File: config.mk
export PLATFORM = asap7
export DESIGN_NAME = fetch_prefetch_queue
export DESIGN_NICKNAME = d
export VERILOG_FILES = /design/src/rtl/fetch_prefetch_queue.sv
export SDC_FILE = /design/constraint.sdc
export NUM_CORES = 1
export LEC_CHECK = 0
export BUFFER_PORTS_ARGS = -buffer_cell BUFx2_ASAP7_75t_R
export CAP_MARGIN = 20
export CORE_MARGIN = 3
export CORE_UTILIZATION = 32
export CORNER = BC
export CTS_CLUSTER_SIZE = 28
export DETAILED_ROUTE_END_ITERATION = 10
export PLACE_DENSITY_LB_ADDON = 0.2
export SLEW_MARGIN = 20
export SYNTH_ARGS = -nofsm -noshare
export SYNTH_HDL_FRONTEND = slang
export SYNTH_SLANG_ARGS = --single-unit
export TNS_END_PERCENT = 30
File: constraint.sdc
# times in ps, capacitances in fF
create_clock -name clock -period 509 [get_ports clock]
set_clock_uncertainty 20 [all_clocks]
set_input_delay 152.7 -clock clock [delete_from_list [all_inputs] [get_ports clock]]
set_output_delay 152.7 -clock clock [all_outputs]
set_load 0.5 [all_outputs]
File: src/rtl/fetch_prefetch_queue.sv
// fetch_prefetch_queue
//   Instruction fetch front end. Owns the fetch PC, issues reads on the
//   synchronous instruction port of the memory, and buffers each returned
//   instruction together with its address+1 in a small FIFO. The head entry
//   is offered to decode over a valid/ready handshake. A flush empties the
//   queue, drops any read in flight and restarts fetch at flush_pc.
//
// Ports
//   clock        rising-edge clock
//   reset        asynchronous, active-high; clears all state
//   flush        redirect request; flush_pc is sampled while it is high
//   flush_pc     new fetch address
//   dec_ready    decode accepts the head entry
//   dec_valid    head entry valid
//   dec_instr    head instruction
//   dec_pc_next  head instruction address + 1
//   imem_addr    instruction read address (= fetch_pc)
//   imem_rden    read issue strobe
//   imem_q       read data, valid the cycle after imem_rden
//   fetch_pc     next address to be issued
//   count        occupied queue entries
module fetch_prefetch_queue #(
  parameter int unsigned DEPTH = 4,
  parameter int unsigned AW    = 8,
  parameter int unsigned IW    = 8
) (
  input  logic                         clock,
  input  logic                         reset,
  input  logic                         flush,
  input  logic [AW-1:0]                flush_pc,
  input  logic                         dec_ready,
  output logic                         dec_valid,
  output logic [IW-1:0]                dec_instr,
  output logic [AW-1:0]                dec_pc_next,
  output logic [AW-1:0]                imem_addr,
  output logic                         imem_rden,
  input  logic [IW-1:0]                imem_q,
  output logic [AW-1:0]                fetch_pc,
  output logic [$clog2(DEPTH+1)-1:0]   count
);

  localparam int unsigned PW = $clog2(DEPTH);
  localparam int unsigned CW = $clog2(DEPTH + 1);

  logic [IW-1:0] instr_store [DEPTH];
  logic [AW-1:0] pcn_store   [DEPTH];

  logic [PW-1:0] wr_ptr;
  logic [PW-1:0] rd_ptr;
  logic [CW-1:0] count_q;
  logic          inflight;
  logic [AW-1:0] ret_addr;
  logic [AW-1:0] fetch_pc_q;

  logic [CW:0]   occupancy;
  logic          has_space;
  logic          issue;
  logic          enq;
  logic          deq;

  // An in-flight read already owns a slot, so it counts against space.
  // The check uses the current count only: a dequeue in the same cycle
  // does not open room for an issue until the following cycle.
  assign occupancy = {1'b0, count_q} + {{CW{1'b0}}, inflight};
  assign has_space = occupancy < (CW+1)'(DEPTH);
  assign issue     = !reset && !flush && has_space;

  assign dec_valid   = (count_q != '0);
  assign dec_instr   = instr_store[rd_ptr];
  assign dec_pc_next = pcn_store[rd_ptr];
  assign imem_addr   = fetch_pc_q;
  assign imem_rden   = issue;
  assign fetch_pc    = fetch_pc_q;
  assign count       = count_q;

  // Returning data and handshakes are ignored in a flush cycle.
  assign enq = inflight && !flush;
  assign deq = dec_valid && dec_ready && !flush;

  always_ff @(posedge clock or posedge reset) begin
    if (reset) begin
      fetch_pc_q <= '0;
      inflight   <= 1'b0;
      ret_addr   <= '0;
      wr_ptr     <= '0;
      rd_ptr     <= '0;
      count_q    <= '0;
    end else if (flush) begin
      fetch_pc_q <= flush_pc;
      inflight   <= 1'b0;
      wr_ptr     <= '0;
      rd_ptr     <= '0;
      count_q    <= '0;
    end else begin
      inflight <= issue;
      if (issue) begin
        fetch_pc_q <= fetch_pc_q + AW'(1);
        ret_addr   <= fetch_pc_q;
      end
      if (enq) wr_ptr <= wr_ptr + PW'(1);
      if (deq) rd_ptr <= rd_ptr + PW'(1);
      case ({enq, deq})
        2'b10:   count_q <= count_q + CW'(1);
        2'b01:   count_q <= count_q - CW'(1);
        default: count_q <= count_q;
      endcase
    end
  end

  // Storage holds no reset value; entries are only observed once written.
  always_ff @(posedge clock) begin
    if (!reset && enq) begin
      instr_store[wr_ptr] <= imem_q;
      pcn_store[wr_ptr]   <= ret_addr + AW'(1);
    end
  end

endmodule

==> results of run 1 <==
## state kept, by name, indices dropped and copies added (netlist names)
| signal | count |
|---|---|
| wr_ptr | 2 |
| fetch_pc | 8 |
| inflight | 1 |
| count | 3 |
| rd_ptr | 2 |
| ret_addr | 8 |
| instr_store | 32 |
| pcn_store | 32 |
## routing by layer
metal	GRT usage [%]	routed length (um)
M2	8.48	558
M3	6.75	566
M4	3.00	155
M5	0.642	19
M6	0	0
M7	0	0
## final cells by class
cell class	instances	area, sq um	share of cell area (%)
multi-input combinational	306	30.0	42.5
tap	102	2.97	4.22
clock inverter	2	0.146	0.207
inverter	52	2.35	3.33
timing repair buffer	62	4.61	6.54
tie	24	1.05	1.49
sequential	88	27.8	39.4
clock buffer	14	1.57	2.24
## critical path, stage by stage
cell and delay [ps]:
BUFx2 25, OR4x1 41, INVx5 15, BUFx2 17
## cell families after synthesis
family          count (synthesis)  synth area share, %
simple gates                  150                 21.6
compound gates                146                 22.9
buf+inv                        94                 9.38
flops                          88                 43.5
xor+xnor                       10                 2.54
other cells                     1               0.0686
## final timing paths
check / to / slack (ps) / cells after the start
hold reg to reg: pcn_store[1][0] / 24 / 2
setup reg to reg: instr_store[2][5] / 262 / 4
min in group asynchronous: fetch_pc[0] / 129 / 2
setup / recovery: imem_rden / 84 / 4
hold / removal: pcn_store[1][0] / 24 / 2
max in group asynchronous: ret_addr[3] / 310 / 2
## power breakdown
part           switching [mW]  leakage (nW)  internal, mW
combinational           0.118          26.2         0.153
sequential             0.0418          11.8         0.317
clock                  0.0892          1.33        0.0752
## stage by stage
step,power (mW),area [sq um]
after CTS,0.804,70.4
after global routing,0.826,70.4
after floorplan,0.585,64.7
final,0.794,70.4
after global placement,0.643,68.7
after detailed placement,0.644,68.7
## placed cells by master (no fill, tap or decap), types with 2 or more instances in the layout
| cell type | instances |
|---|---|
| AND2x2 | 23 |
| AND3x1 | 3 |
| AND4x1 | 9 |
| AO21x1 | 72 |
| AO21x2 | 5 |
| AO32x1 | 4 |
| AOI21x1 | 2 |
| BUFx2 | 57 |
| BUFx3 | 6 |
| BUFx4 | 9 |
| BUFx4f | 2 |
| DFFASRHQNx1 | 24 |
| DFFHQNx1 | 64 |
| INVx1 | 50 |
| INVx3 | 2 |
| NAND2x1 | 53 |
| NOR2x1 | 39 |
| OA211x2 | 16 |
| OA21x2 | 37 |
| OA31x2 | 2 |
| OAI21x1 | 6 |
| OR2x2 | 4 |
| OR3x1 | 8 |
| OR4x1 | 3 |
| OR5x1 | 6 |
| TIEHIx1 | 24 |
| XNOR2x2 | 2 |
| XOR2x2 | 7 |
==> qor.txt, run 1 <==
R2r startpoint - inflight
Worst hold slack - 24.0 ps
Main area contributors after synthesis - DFFHQNx1 (29%), DFFASRHQNx1 (14%), AO21x1 (9.9%), NAND2x1 (7.3%), OA21x2 (5.9%)
Final GP Congestion - 0.512
Max Slew Vio Count - 0
Max Freq - 2.35 GHz
Post-DRT Antenna Nets - 0
Filler cell count - 943
Total CTS buffers - 9
Most frequent cell after synthesis - AO21x1
Synth cell count leaders - AO21x1 (72), DFFHQNx1 (64), NAND2x1 (53)
Fraction of layout cells with a size suffix above 1 - 32.5%
Post CTS Setup Buffer Count - 0
Netlist cell types - 35
Vias post-DR - 4,146
Post-DP HPWL - 900 um
Post_cts resized - 0
Post-Syn Instances - 489
Placed Cells - 634
Synthesis-to-layout area growth - 10.5%
Total Wirelength - 1300 um
Router iterations before antenna repair - 4
Vias/cell - 6.38
Pleak - 39.3 nW
Core area - 193 sq um
Syn Area/Cell - 0.130 sq um
Nets - 563
Layout Cells excl Fill - 650
Clock Tree Root - BUFx4
Final core utilization - 36.4%
RSZ-0062 raised after global routing - false
Synth Register Bits - 88
Outcome - finished clean
Post-synthesis sequential area ratio - 43.5%
Diodes inserted - 0
Fin. Hold Viols - 0
Total negative slack - 0 ps
FP Rows - 51
Worst hold path type - reg2reg
Die area - 405 sq um
Peak supply drop - 2.21 mV
Setup WS pre-CTS - 84.0 ps
DRT iter0 DRCs - 67
Max-cap violations - 0
Clock-pin slew on the worst setup and hold paths - 20 ps
Power density over the cells - 11,300 mW/mm^2
WL/cell - 2.00 um
Clk buf depth - 2
Clock Sink Count - 88
Final min period - 425 ps
Worst Path Required - 336 ps
Residual DRC - 0
Final setup violation count - 0
Critical path class - in2out
Worst Slack Setup Final - 84.2 ps
CTS tree - done
H-Tree Depth - 3
CTS hold repair buffers - 0
Chip Width - 20.1 um
First-pass GRT wire length - 2000 um
Die Span Y - 20.1 um
Pin count of the biggest net entering global routing - 48
Vias in the first global route - 3,846
Number of I/O port buffers - 56
Crit path capture type - output pin
Clock latency on the worst-skew pair - 48 ps
Initial core utilization - 33.0%
HP Start - pcn_store[1][0]
Share of the synthesized area in the top cell type - 29.3%
Synth async-reset ratio - 27.3%
All-layer global routing usage - 3.84%
Max_slew headroom - 52.2%
CP Max Fanout - 17
Crit path launch type - input pin
Slew @ Worst Pin - 153 ps
Warning count from the yosys run - 1
Main synth FF type - DFFHQNx1
Global route overflow - 0
Worst EP arrival - 252 ps
Post-synth design cell area - 63.7 sq um
Setup crit start - flush
Post-route clock period utilization - 83.5%
Synth area leader - DFFHQNx1
Io pins - 57
Power figures use the tool's default switching activity.
==> run 2: changes to the inputs <==
- ABC_AREA: unset -> 1
- clock period: 509 -> 390 ps (I/O delays scaled with it)
==> qor.txt, run 2 <==
Warning count from the yosys run - 1
Clock power share - 17.5%
CP Max Fanout - 22
Final setup violation count - 0
R2r startpoint - inflight
Final GP Congestion - 0.508
Post-route clock period utilization - 93.8%
Die Span Y - 20.1 um
HP Start - pcn_store[1][2]
NetSw - 0.470 mW
All-layer global routing usage - 3.91%
Post-Syn Instances - 475
Cell internal pwr - 0.918 mW
Syn Area/Cell - 0.134 sq um
Main area contributors after synthesis - DFFHQNx1 (29%), AO21x1 (16%), DFFASRHQNx1 (14%), NOR2x1 (9.5%), NAND2x1 (4.1%)
Synth cell count leaders - AO21x1 (119), NOR2x1 (69), DFFHQNx1 (64)
Post-synth design cell area - 63.5 sq um
Post CTS Setup Buffer Count - 0
Synth async-reset ratio - 27.3%
Vias post-DR - 4,035
Die area - 403 sq um
Max Slew Vio Count - 0
Total negative slack - 0 ps
M2 wire length - 550 um
Most frequent cell after synthesis - AO21x1
End of the worst hold path - pcn_store[1][2]
Layout Cells excl Fill - 647
R2R Setup Slk - 148 ps
Diodes inserted - 0
Power density over the cells - 19,500 mW/mm^2
Synth area leader - DFFHQNx1
Clock Sink Count - 88
DRT iter0 DRCs - 75
Clk buf depth - 2
Worst Slack Setup Final - 24.3 ps
Worst Path Required - 253 ps
Worst hold path type - reg2reg
Post-DP HPWL - 956 um
Seq pwr share - 41.7%
FP Rows - 51
Post_cts resized - 0
Vias/cell - 6.24
Post-synthesis sequential area ratio - 43.7%
Worst EP arrival - 229 ps
Commonest non-fill, non-tap cells in the layout - AO21x1 (119), NOR2x1 (69), DFFHQNx1 (64)
Pleak - 39.4 nW
Top Registers - instr_store (32), pcn_store (32)
Vias in the first global route - 3,805
Outcome - finished clean
Pin count of the biggest net entering global routing - 34
Fin. Hold Viols - 0
Max_slew headroom - 52.6%
Initial core utilization - 32.8%
Number of I/O port buffers - 56
CTS hold repair buffers - 0
Critical path class - reg2out
R2r worst-path depth - 7
Netlist cell types - 30
Core area - 193 sq um
Synthesis-to-layout area growth - 11.9%
Max Freq - 2.73 GHz
Reg-to-reg endpoint - pcn_store[3][7]
Total Wirelength - 1310 um
H-Tree Depth - 3
CTS tree - done
WL M3 - 586 um
Clock latency on the worst-skew pair - 49 ps
Peak supply drop - 3.68 mV
Router iterations before antenna repair - 2
Chip Width - 20.1 um
Commonest non-fill, non-tap cell in the layout - AO21x1
First-pass GRT wire length - 2020 um
Switching part of the total - 33.9%
Clock Tree Root - BUFx4
Share of the synthesized area in the top cell type - 29.4%
Residual DRC - 0
Comb pwr share - 40.8%
RSZ-0062 raised after global routing - false
Final min period - 366 ps
Hold path cells - 2
Fraction of layout cells with a size suffix above 1 - 25.3%
Setup WS pre-CTS - 62.8 ps
Post-DRT Antenna Nets - 0
Crit path capture type - output pin
M4 WL - 153 um
Global route overflow - 0
Placed Cells - 631
Main synth FF type - DFFHQNx1
Slew @ Worst Pin - 152 ps
Io pins - 57
Synth Register Bits - 88
Nets - 560
Filler cell count - 895
Clock-pin slew on the worst setup and hold paths - 21 ps
WL/cell - 2.03 um
Total CTS buffers - 9
Crit path launch type - register
Max-cap violations - 0
-- run 2: power by group through the flow --
stage | Combinational [mW] | Clock, mW | Sequential, mW
floorplan | 0.462 | 0 | 0.583
global placement | 0.574 | 0 | 0.593
detailed placement | 0.577 | 0 | 0.594
CTS | 0.579 | 0.247 | 0.580
global route | 0.602 | 0.257 | 0.586
finish | 0.566 | 0.243 | 0.579
-- run 2: worst max-delay path by stage --
stage          startpoint              end  slack [ps]  cells after the start
2_1_floorplan       reset        imem_rden          75                      3
3_3_place_gp        flush  pcn_store[3][6]          66                      8
3_5_place_dp        flush  pcn_store[3][6]          63                      8
4_1_cts         rd_ptr[0]   dec_pc_next[7]          21                      6
5_1_grt         rd_ptr[0]   dec_pc_next[7]           8                      6
6_report        rd_ptr[0]   dec_pc_next[7]          24                      6
-- run 2: metrics by stage --
step	power [mW]	area, sq um	util, %	hold WS [ps]
detailed placement	1.17	69.0	35.7	23.5
finish	1.39	71.0	36.7	24.0
global placement	1.17	69.0	35.7	23.2
floorplan	1.05	64.5	-	21.6
global route	1.44	71.0	36.7	25.6
CTS	1.41	71.0	36.7	23.7
-- run 2: cells by family (layout without fill, tap and decap cells) --
group           after synthesis  after routing  share of synthesized area, %
xor+xnor                     11             11                          2.78
other cells                   1             24                        0.0689
simple gates                127            127                          18.5
buf+inv                      71            118                          8.01
flops                        88             88                          43.7
compound gates              177            177                          26.9
-- run 2: area by class of cell --
class | instances | area (sq um) | area share, %
Tap cell | 102 | 2.97 | 4.19
Clock inverter | 3 | 0.248 | 0.349
Multi-Input combinational cell | 315 | 30.6 | 43.1
Clock buffer | 13 | 1.78 | 2.50
Inverter | 39 | 1.87 | 2.63
Sequential cell | 88 | 27.8 | 39.1
Timing Repair Buffer | 63 | 4.75 | 6.69
Tie cell | 24 | 1.05 | 1.48
-- run 2: critical path, stage by stage, from the launching register on --
cell	delay, ps
DFFASRHQNx1	45
INVx1	28
BUFx3	35
AO21x1	23
AO21x1	17
NAND2x1	9
BUFx2	14
-- run 2: metal layers --
layer | vias to the layer above | global-route usage (%) | share of wire (%)
M7 | - | 0 | 0
M6 | 0 | 0 | 0
M5 | 0 | 0.801 | 1.6
M4 | 29 | 3.04 | 12
M3 | 141 | 7.09 | 45
M2 | 2210 | 8.28 | 42
M1 | 1655 | - | -
